### config.mk
export PLATFORM = ihp-sg13g2
export DESIGN_NAME = mac_accumulator
export DESIGN_NICKNAME = d
export VERILOG_FILES = /design/src/rtl/mac_pkg.sv /design/src/rtl/mac_valid_delay.sv /design/src/rtl/mac_accumulator.sv
export SDC_FILE = /design/constraint.sdc
export NUM_CORES = 1
export LEC_CHECK = 0
export CELL_PAD_IN_SITES_DETAIL_PLACEMENT = 0
export CELL_PAD_IN_SITES_GLOBAL_PLACEMENT = 1
export CORE_MARGIN = 18
export CORE_UTILIZATION = 50
export CTS_BUF_LIST = sg13g2_buf_8
export CTS_CLUSTER_SIZE = 6
export DETAILED_ROUTE_END_ITERATION = 6
export DONT_BUFFER_PORTS = 1
export PLACE_DENSITY_LB_ADDON = 0.1
export REMOVE_ABC_BUFFERS = 1
export SLEW_MARGIN = 15
export SYNTH_ARGS = -nofsm -noshare
export SYNTH_HDL_FRONTEND = slang
export SYNTH_SLANG_ARGS = --single-unit
export TNS_END_PERCENT = 50
### constraint.sdc
create_clock -name clk -period 1.7 [get_ports clk]
set_input_delay 0.17 -clock clk [delete_from_list [all_inputs] [get_ports clk]]
set_output_delay 0.17 -clock clk [all_outputs]
set_load 0.02 [all_outputs]
### src/rtl/mac_pkg.sv
// Shared constants and state encoding for the multiply-accumulate unit.
// The multiplier and the accumulate stage both take their latency from here.
package mac_pkg;

   localparam int MAC_LATENCY = 11;
   localparam int MAC_PROD_W  = 10;
   localparam int MAC_ACC_W   = 16;
   localparam int MAC_CNT_W   = 8;

   typedef enum logic [1:0] {
      IDLE  = 2'd0,
      ACCUM = 2'd1,
      DRAIN = 2'd2,
      HOLD  = 2'd3
   } mac_state_t;

endpackage

### src/rtl/mac_valid_delay.sv
// Shift register carrying {valid, last} alongside the multiplier pipeline so
// the tap lines up with the product that belongs to it.
module mac_valid_delay
   import mac_pkg::*;
#(
   parameter int LATENCY = MAC_LATENCY
) (
   input  logic       clk,
   input  logic       reset,
   input  logic [1:0] din,
   output logic [1:0] dout
);

   logic [1:0] stage [LATENCY];

   always_ff @(posedge clk) begin
      if (reset) begin
         for (int i = 0; i < LATENCY; i++) stage[i] <= '0;
      end else begin
         stage[0] <= din;
         for (int i = 1; i < LATENCY; i++) stage[i] <= stage[i-1];
      end
   end

   assign dout = stage[LATENCY-1];

endmodule

### src/rtl/mac_accumulator.sv
// Accumulate stage behind the pipelined multiplier: sums one frame of products,
// holds the result on a valid/ready output and blocks issue while a frame is in flight.
module mac_accumulator
   import mac_pkg::*;
#(
   parameter int PROD_W   = MAC_PROD_W,
   parameter int ACC_W    = MAC_ACC_W,
   parameter int CNT_W    = MAC_CNT_W,
   parameter int LATENCY  = MAC_LATENCY,
   parameter int SATURATE = 1
) (
   input  logic              clk,
   input  logic              reset,
   input  logic              issue_valid,
   input  logic              issue_last,
   output logic              issue_ready,
   input  logic [PROD_W-1:0] prod,
   output logic [ACC_W-1:0]  acc_out,
   output logic [CNT_W-1:0]  term_count,
   output logic              overflow,
   output logic              out_valid,
   input  logic              out_ready,
   output logic [1:0]        fsm_state
);

   localparam int SUM_W = ((ACC_W > PROD_W) ? ACC_W : PROD_W) + 1;

   mac_state_t        state, state_next;
   logic              accept;
   logic [1:0]        dtap;
   logic              dvalid, dlast;
   logic [ACC_W-1:0]  acc;
   logic [CNT_W-1:0]  cnt;
   logic              ovf;
   logic [SUM_W-1:0]  sum_wide;
   logic              sum_ovf;
   logic [ACC_W-1:0]  acc_sum;
   logic [CNT_W-1:0]  cnt_next;

   // Handshake: an issue counts only when issue_valid and issue_ready are both
   // high at a rising edge; the result moves when out_valid and out_ready are.
   assign issue_ready = (state == IDLE) || (state == ACCUM);
   assign accept      = issue_valid & issue_ready;
   assign out_valid   = (state == HOLD);
   assign fsm_state   = state;

   mac_valid_delay #(.LATENCY(LATENCY)) u_delay (
      .clk   (clk),
      .reset (reset),
      .din   ({accept, accept & issue_last}),
      .dout  (dtap)
   );

   assign dvalid = dtap[1];
   assign dlast  = dtap[0];

   always_ff @(posedge clk) begin
      if (reset) state <= IDLE;
      else       state <= state_next;
   end

   always_comb begin
      state_next = state;
      case (state)
         IDLE:    if (accept) state_next = issue_last ? DRAIN : ACCUM;
         ACCUM:   if (accept && issue_last) state_next = DRAIN;
         DRAIN:   if (dvalid && dlast) state_next = HOLD;
         HOLD:    if (out_ready) state_next = IDLE;
         default: state_next = IDLE;
      endcase
   end

   // One extra bit above the accumulator exposes the carry out for overflow.
   always_comb begin
      sum_wide = SUM_W'(acc) + SUM_W'(prod);
      sum_ovf  = |sum_wide[SUM_W-1:ACC_W];
      if (sum_ovf && (SATURATE != 0)) acc_sum = '1;
      else                            acc_sum = sum_wide[ACC_W-1:0];
      cnt_next = (cnt == '1) ? cnt : cnt + CNT_W'(1);
   end

   always_ff @(posedge clk) begin
      if (reset) begin
         acc <= '0;
         cnt <= '0;
         ovf <= 1'b0;
      end else if ((state == HOLD) && out_ready) begin
         acc <= '0;
         cnt <= '0;
         ovf <= 1'b0;
      end else if (dvalid) begin
         acc <= acc_sum;
         cnt <= cnt_next;
         if (sum_ovf) ovf <= 1'b1;
      end
   end

   assign acc_out    = acc;
   assign term_count = cnt;
   assign overflow   = ovf;

endmodule

==> flow_summary.json, run 1 <==
{
  "status": "completed",
  "syn-instance-count": 258,
  "power_density_mw_per_mm2": 450.3,
  "max_freq_ghz": 0.6336,
  "grt_usage": 0.06201,
  "clock_sinks": 49,
  "cts_made_buffers": 9,
  "synthToLayoutAreaGrowth_pct": 17.24,
  "crit_fanout": 8,
  "tightest_slew_ns": 0.2435,
  "required_ns": 1.74,
  "setup_viol": 0,
  "wire_per_inst_um": 21.90,
  "clk_path_buf_depth": 2,
  "via_count": 1889,
  "skew_ns": 0.002531,
  "synth_area_per_cell_um2": 17.10,
  "place_ws_ns": -0.02018,
  "gr-usage-metal2": 0.1462,
  "cts_tree": "built",
  "grt.overflow.total": 0,
  "io_buffers": 0,
  "final_hold_viol_count": 0,
  "grt_pass1_wl_mm": 11.87,
  "drv_slew": 0,
  "worstPathArrival_ns": 1.61,
  "reg2reg_depth": 9,
  "cts-root-buf": "buf_8",
  "cap_violations": 0,
  "ff2ff_setup_slack_ns": 0.12,
  "totalWireLength_mm": 7.512,
  "fp.coreArea_mm2": 0.008491,
  "hold_slack_ns": 0.04729,
  "hold_end": "u_delay.stage[1][1]",
  "holdPathStages": 1,
  "grt_pass1_vias": 1913,
  "final_layout_size_suffix_gt1_frac": 0.05539,
  "dpl.hpwl_mm": 5.594,
  "ys_seq_area_frac": 0.5442,
  "hold_buffers": 0,
  "fin_crit_ns": 1.578,
  "startpoint": "acc_out[5]",
  "r2r-end": "acc_out[0]",
  "antenna_cells": 0,
  "path_clk_slew_ns": 0.03,
  "synth-seq-cells": 49,
  "die_w_um": 129.9,
  "first_iter_violations": 87,
  "fin_cells": 343,
  "start_util": 0.5194,
  "drtAntennaViolNets": 0,
  "clock_latency_ns": 0.17,
  "fin_tns_setup_ns": 0,
  "ios": 44,
  "dp.cells": 313,
  "fin_ws_ns": 0.1217,
  "metal4_usage": 0,
  "fin_crit_sh": 0.9284,
  "drv_fanout": 0,
  "die_h_um": 129.9,
  "ys_types": 26,
  "die_area_mm2": 0.01688,
  "tap_cells": 0,
  "critPathKind": "reg2reg",
  "grt_max_degree": 23,
  "first_pass_iters": 4,
  "gr-usage-metal3": 0.1065,
  "row_count": 24,
  "syn_area_mm2": 0.004411,
  "antenna_found_initial": 0,
  "synthFlopType": "dfrbpq_1",
  "holdCritStartpoint": "reset",
  "synth_warnings": 1,
  "power.leakage_nw": 220.6,
  "crit_path_end_kind": "flop",
  "crit_path_start_kind": "flop",
  "vdd_drop_max_uv": 4048,
  "hold_class": "in2reg",
  "gp_congestion": 0.5179,
  "maxSlewHeadroom": 0.9029,
  "nets": 353,
  "viasPerCell": 5.507,
  "busiest_layer": "Metal2",
  "reg2reg_from": "acc_out[5]",
  "drc": 0,
  "h-tree-depth": 3
}
==> cell usage after synthesis (all sizes together) (6+ instances only) <==
cell	number	share of area
a21oi	14	0.031
a221oi	14	0.046
and2	17	0.035
buf	10	0.020
dfrbpq	49	0.54
inv	14	0.017
nand2	11	0.018
nand3	7	0.014
nor2	27	0.044
nor2b	26	0.053
nor3	9	0.019
o21ai	17	0.035
xnor2	6	0.020
xor2	8	0.026
==> worst max-delay path by stage <==
stage / end / cells after the start
after CTS: acc_out[5] / 8
final: acc_out[0] / 9
after global routing: acc_out[9] / 11
after global placement: acc_out[4] / 8
after floorplan: acc_out[1] / 8
after detailed placement: acc_out[5] / 8
==> logic make-up (layout without fill, tap and decap cells) <==
logic type,Yosys count,after routing,share of synthesized area
xor gates and xnor gates,14,14,0.04607
other,1,49,0.001645
AOI/OAI and AO/OA,54,54,0.1365
DFF,49,49,0.5442
and+or+nand+nor,116,116,0.2345
buffers and inverters,24,61,0.03702
==> cells in the final DEF, fill, tap and decap left out, drive strengths merged <==
cell    Yosys  layout
and3        4       4
nand4       5       5
a221oi     14      14
nand3b      2       2
xnor2       6       6
buf        10      40
xor2        8       8
a22oi       4       4
nor2       27      27
a21oi      14      14
nand2      11      11
and4        2       2
nor2b      26      26
nand3       7       7
o21ai      17      17
or3         2       2
or2         3       3
inv        14      21
nor4        1       1
tiehi       1      49
dfrbpq     49      49
nor3        9       9
a21o        5       5
and2       17      17
==> registers in the layout, indices dropped and copies added, names as in the netlist <==
name	cells
acc_out	16
u_delay.stage	22
overflow	1
term_count	8
fsm_state	2
==> where the power goes <==
part	internal, W	switching [W]
clock network	0.000402	0.000297
registers	0.00157	0.00000518
logic	0.0000161	0.0000372
total	0.00199	0.000339
==> layout make-up <==
type	instances	area [um^2]
fill	490	3320
sequential	49	2402
multi-input combinational	184	1858
tie	49	355.6
timing repair buffer	31	228.6
clock buffer	9	212.3
inverter	14	76.20
clock inverter	7	38.10
==> stage by stage <==
| step | power (W) | util | area [um^2] |
|---|---|---|---|
| final | 0.002329 | 0.6090 | 5171 |
| after global routing | 0.002403 | 0.6090 | 5171 |
| after CTS | 0.002342 | 0.5962 | 5062 |
| after detailed placement | 0.001641 | 0.5647 | 4795 |
| after global placement | 0.001640 | 0.5647 | 4795 |
| after floorplan | 0.001630 | - | 4672 |
==> layer usage <==
layer | share of wire | wire length [um]
Metal2 | 0.52 | 3933
Metal3 | 0.46 | 3428
Metal4 | 0.020 | 150
Metal5 | 0 | 0
==> worst max-delay path, stage by stage (launching register included) <==
cell and delay (ns):
dfrbpq_2 0.21, nand2_2 0.08, a21o_1 0.13, a21o_1 0.15, o21ai_1 0.18, and2_2 0.17
and3_2 0.23, buf_1 0.10, o21ai_1 0.06, a221oi_1 0.12
==> timing repair <==
action                                  CTS  global route
gates resized for setup                   0             7
pin swaps                                 1             6
endpoints found under the setup margin    6            10
setup buffers                             2            12
Power figures use the tool's default switching activity.
==> run 2, diff against run 1 <==
--- a/config.mk
+++ b/config.mk
@@ -8,7 +8,7 @@
 export CELL_PAD_IN_SITES_DETAIL_PLACEMENT = 0
 export CELL_PAD_IN_SITES_GLOBAL_PLACEMENT = 1
 export CORE_MARGIN = 18
-export CORE_UTILIZATION = 50
+export CORE_UTILIZATION = 49
 export CTS_BUF_LIST = sg13g2_buf_8
 export CTS_CLUSTER_SIZE = 6
 export DETAILED_ROUTE_END_ITERATION = 6
==> flow_summary.json, run 2 (same netlist as run 1, synthesis figures left out) <==
{
  "status": "completed",
  "hold_class": "in2reg",
  "clock_sinks": 49,
  "h-tree-depth": 3,
  "cts-root-buf": "buf_8",
  "crit_fanout": 8,
  "final_layout_size_suffix_gt1_frac": 0.04505,
  "fin_crit_sh": 0.9473,
  "power.leakage_nw": 237.8,
  "required_ns": 1.73,
  "row_count": 24,
  "cts_made_buffers": 9,
  "power_density_mw_per_mm2": 456.5,
  "drv_fanout": 0,
  "fp.coreArea_mm2": 0.008578,
  "holdCritStartpoint": "reset",
  "nets": 343,
  "place_ws_ns": -0.04023,
  "reg2reg_from": "acc_out[5]",
  "slowest_stage": "dfrbpq_1",
  "mostFrequentLayoutCells": "49 x dfrbpq_1, 49 x tiehi, 27 x nor2_1, 26 x nor2b_1, 21 x inv_1",
  "antenna_found_initial": 0,
  "worstPathArrival_ns": 1.64,
  "die_area_mm2": 0.01713,
  "largest-register": "u_delay.stage",
  "first_pass_iters": 4,
  "clk_path_buf_depth": 2,
  "tap_cells": 0,
  "cap_violations": 0,
  "via_count": 1861,
  "fin_crit_ns": 1.610,
  "first_iter_violations": 88,
  "largest_register_ffs": 22,
  "drtAntennaViolNets": 0,
  "gp_congestion": 0.5012,
  "max_stage_delay_ns": 0.23,
  "drc": 0,
  "wire_per_inst_um": 21.73,
  "skew_ns": 0.003555,
  "worstPathCellList": "nand2_2 -> a21o_1 -> a21o_1 -> o21ai_1 -> and2_2 -> and3_2 -> buf_1 -> o21ai_1 -> a221oi_1",
  "fin_ws_ns": 0.08957,
  "drv_slew": 0,
  "grt.overflow.total": 0,
  "maxSlewHeadroom": 0.9133,
  "ios": 44,
  "hold_slack_ns": 0.04971,
  "vdd_drop_max_uv": 3863,
  "dpl.hpwl_mm": 5.530,
  "antenna_cells": 0,
  "tightest_slew_ns": 0.2174,
  "crit_path_end_kind": "flop",
  "p_total_w": 0.002320,
  "path_clk_slew_ns": 0.03,
  "grt_max_degree": 23,
  "hold_buffers": 0,
  "grt_usage": 0.06034,
  "grt_pass1_vias": 1904,
  "synthToLayoutAreaGrowth_pct": 15.22,
  "start_util": 0.5142,
  "crit_path_start_kind": "flop",
  "die_w_um": 130.9,
  "final_hold_viol_count": 0,
  "io_buffers": 0,
  "clock_latency_ns": 0.17,
  "setup_viol": 0,
  "cts_tree": "built",
  "max_freq_ghz": 0.6210,
  "totalWireLength_mm": 7.236,
  "startpoint": "acc_out[5]",
  "viasPerCell": 5.589,
  "grt_pass1_wl_mm": 11.69,
  "die_h_um": 130.9,
  "critPathKind": "reg2reg"
}
==> run 2: cell types whose count changed in the layout (fill, tap and decap cells not counted), sizes merged <==
cell  change
buf      -10
==> run 2: path summary, 6_finish.rpt <==
kind / end / slack (ns) / cells past startpoint
setup / recovery: acc_out[0] / 0.09 / 9
hold / removal: u_delay.stage[10][0] / 0.05 / 1
setup reg to reg: acc_out[0] / 0.09 / 9
hold reg to reg: u_delay.stage[3][1] / 0.25 / 1
==> run 2: cell type report <==
type                    instances  area (um^2)
flip-flops and latches         49         2400
repair buffers                 21        154.2
clock buffers                   9        212.3
inverters                      14        76.20
multi-input cells             184         1845
clock inverters                 7        38.10
fillers                       462         3496
tie cells                      49        355.6
==> run 2: metrics by stage <==
| step | area (um^2) | instances | utilization | setup TNS, ns |
|---|---|---|---|---|
| after floorplan | 4672 | 296 | - | 0 |
| after global placement | 4795 | 313 | 0.5590 | 0 |
| after detailed placement | 4795 | 313 | 0.5590 | -0.1148 |
| after CTS | 5062 | 331 | 0.5901 | 0 |
| after global routing | 5082 | 333 | 0.5924 | -0.01872 |
| final | 5082 | 333 | 0.5924 | 0 |
==> run 2: per-layer routing <==
metal   vias up  global-route usage  wire length, um
Metal3        7              0.1032             3423
Metal4        0                   0               18
Metal2      830              0.1429             3794
Metal1     1024                   -                -
Metal5        -                   0                0
==> run 2: worst max-delay path, delay by kind of cell, from the launching register on <==
kind / cells / cell delay (ns)
AO/OA/AOI/OAI: 5 / 0.67
buffers and inverters: 1 / 0.10
flip-flops: 1 / 0.23
AND/OR/NAND/NOR: 3 / 0.47
==> run 2: report_power, final <==
| group | internal (W) | total, W | switching, W |
|---|---|---|---|
| sequential | 0.00157 | 0.00158 | 0.00000542 |
| combinational | 0.0000151 | 0.0000508 | 0.0000357 |
| clock | 0.000402 | 0.000692 | 0.000290 |
==> run 2: what timing repair did <==
| item | in CTS | in global routing |
|---|---|---|
| pin swaps | 1 | 2 |
| endpoints found under the setup margin | 6 | 11 |
| setup buffers | 2 | 2 |
| gates resized for setup | 0 | 3 |
| gates cloned | 0 | 0 |
==> run 3, diff against run 2 <==
--- a/config.mk
+++ b/config.mk
@@ -5,6 +5,7 @@
 export SDC_FILE = /design/constraint.sdc
 export NUM_CORES = 1
 export LEC_CHECK = 0
+export ABC_AREA = 1
 export CELL_PAD_IN_SITES_DETAIL_PLACEMENT = 0
 export CELL_PAD_IN_SITES_GLOBAL_PLACEMENT = 1
 export CORE_MARGIN = 18
==> flow_summary.json, run 3 <==
{
  "status": "completed",
  "path_buf_inv": 0,
  "hold_class": "in2reg",
  "mostFrequentLayoutCells": "49 x tiehi, 48 x dfrbpq_1, 32 x inv_1, 29 x nand2_1, 23 x nor2b_1",
  "clk_path_buf_depth": 2,
  "clock_sinks": 49,
  "grt_pass1_vias": 1662,
  "power_density_mw_per_mm2": 491.5,
  "cp_common_cell": "nand2_2",
  "netlist_top_cells_count": "49 x dfrbpq_1, 29 x nand2_1, 25 x inv_1",
  "fillCellCount": 472,
  "antenna_found_initial": 0,
  "largest_register_ffs": 22,
  "synth_warnings": 1,
  "nets": 331,
  "critPathKind": "reg2reg",
  "grt_max_degree": 22,
  "syn_area_mm2": 0.004115,
  "vdd_drop_max_uv": 6925,
  "antenna_cells": 0,
  "worstPathArrival_ns": 1.61,
  "critPathTopFamily": "simple AND/OR/NAND/NOR gates",
  "viasPerCell": 5.025,
  "layout_commonest_cell": "tiehi",
  "gp_congestion": 0.5051,
  "crit_path_start_kind": "flop",
  "crit_path_end_kind": "flop",
  "tap_cells": 0,
  "first_iter_violations": 88,
  "path_clk_slew_ns": 0.03,
  "wire_per_inst_um": 19.68,
  "grt_pass1_wl_mm": 10.19,
  "fin_crit_sh": 0.9148,
  "dp.cells": 298,
  "synth_area_per_cell_um2": 16.80,
  "die_area_mm2": 0.01629,
  "cap_violations": 0,
  "max_stage_delay_ns": 0.18,
  "synth_top_cell_by_area": "dfrbpq_1",
  "first_pass_iters": 4,
  "fin_crit_ns": 1.555,
  "synthTopCellsByArea": "dfrbpq_1 58%, nand2_1 5.1%, a21oi_1 5.1%",
  "final_layout_size_suffix_gt1_frac": 0.08100,
  "clock_latency_ns": 0.17,
  "skew_ns": 0.003032,
  "drc": 0,
  "grt_usage": 0.05816,
  "crit_fanout": 5,
  "rsz0062_at_grt": "yes",
  "p_total_w": 0.002368,
  "ys_types": 22,
  "cts_tree": "built",
  "drv_slew": 0,
  "cts_made_buffers": 9,
  "tightest_slew_ns": 0.2139,
  "synthFlopType": "dfrbpq_1",
  "cts-root-buf": "buf_8",
  "drv_fanout": 0,
  "start_util": 0.4974,
  "yosysMostFrequentCell": "dfrbpq_1",
  "synthToLayoutAreaGrowth_pct": 17.06,
  "slowest_stage": "dfrbpq_1",
  "dpl.hpwl_mm": 4.828,
  "worstPathCellList": "nand2_2 -> o21ai_1 -> nand2_1 -> nand2_2 -> nand2_2 -> nand2_2 -> nand2_2 -> nand2_2 -> nand3_1 -> nand2_2 -> nand3_1 -> nand2_2 -> nand2_2 -> nor2_2 -> nand2b_1 -> nor2_1 -> nor3_1",
  "die_w_um": 127.6,
  "fp.coreArea_mm2": 0.008274,
  "row_count": 24,
  "drtAntennaViolNets": 0,
  "fin_cells": 321,
  "io_buffers": 0,
  "max_freq_ghz": 0.6430,
  "setup_viol": 0,
  "yosysTopAreaCellShare": 0.5833,
  "syn-instance-count": 245,
  "h-tree-depth": 3,
  "power.leakage_nw": 230.1,
  "ios": 44,
  "synth-seq-cells": 49,
  "maxSlewHeadroom": 0.9147,
  "via_count": 1613,
  "ys_seq_area_frac": 0.5833,
  "totalWireLength_mm": 6.318,
  "final_hold_viol_count": 0,
  "required_ns": 1.75,
  "largest-register": "u_delay.stage",
  "grt.overflow.total": 0,
  "die_h_um": 127.6
}
[run 3: stage by stage]
step	area [um^2]	utilization	setup TNS [ns]	setup slack (ns)	hold slack (ns)
floorplan	4434	-	0	0.1779	0.2228
global placement	4500	0.5439	0	0.1576	0.2301
detailed placement	4500	0.5439	0	0.1267	0.2311
CTS	4750	0.5741	0	0.1128	0.04172
global route	4817	0.5822	-0.1414	-0.06198	0.03035
finish	4817	0.5822	0	0.1449	0.04876
[run 3: kinds of logic after synthesis]
family / synth area share
xor+xnor: 0.04938
simple gates: 0.2310
other cells: 0.001764
flops: 0.5833
compound gates: 0.09436
buf+inv: 0.04012
[run 3: metal layers]
layer,vias to the layer above,wire length [um],GRT usage
Metal5,-,0,0
Metal1,930,-,-
Metal2,677,3374,0.1400
Metal3,6,2898,0.09746
Metal4,0,45,0
[run 3: final cells by class]
type                       instances  area, um^2  area share
timing repair buffer              16       117.9     0.02448
tie                               49       355.6     0.07382
clock inverter                     7       38.10    0.007910
clock buffer                       9       212.3     0.04407
inverter                          25       136.1     0.02825
sequential                        49        2402      0.4987
multi-input combinational        166        1555      0.3228
[run 3: report_power, final]
group / internal (W) / switching (W)
Clock: 0.000402 / 0.000294
Sequential: 0.00158 / 0.0000166
Combinational: 0.0000226 / 0.0000486
[run 3: what timing repair did]
action,4_1_cts,5_1_grt
hold buffers,0,0
resized for setup,0,4
setup endpoints to repair,0,12
setup buffers,0,7
[run 3: worst paths after layout]
check,cells past startpoint,startpoint,slack [ns],end
min,1,reset,0.05,u_delay.stage[8][1]
max,17,acc_out[0],0.14,acc_out[14]
max reg2reg,17,acc_out[0],0.14,acc_out[14]
min reg2reg,1,u_delay.stage[7][1],0.25,u_delay.stage[8][1]
[run 3: worst register-to-register path, delay by kind of cell (launching register included)]
family	cells	stage delay, ns
DFF	1	0.18
AOI/OAI and AO/OA	1	0.12
and+or+nand+nor	16	1.15
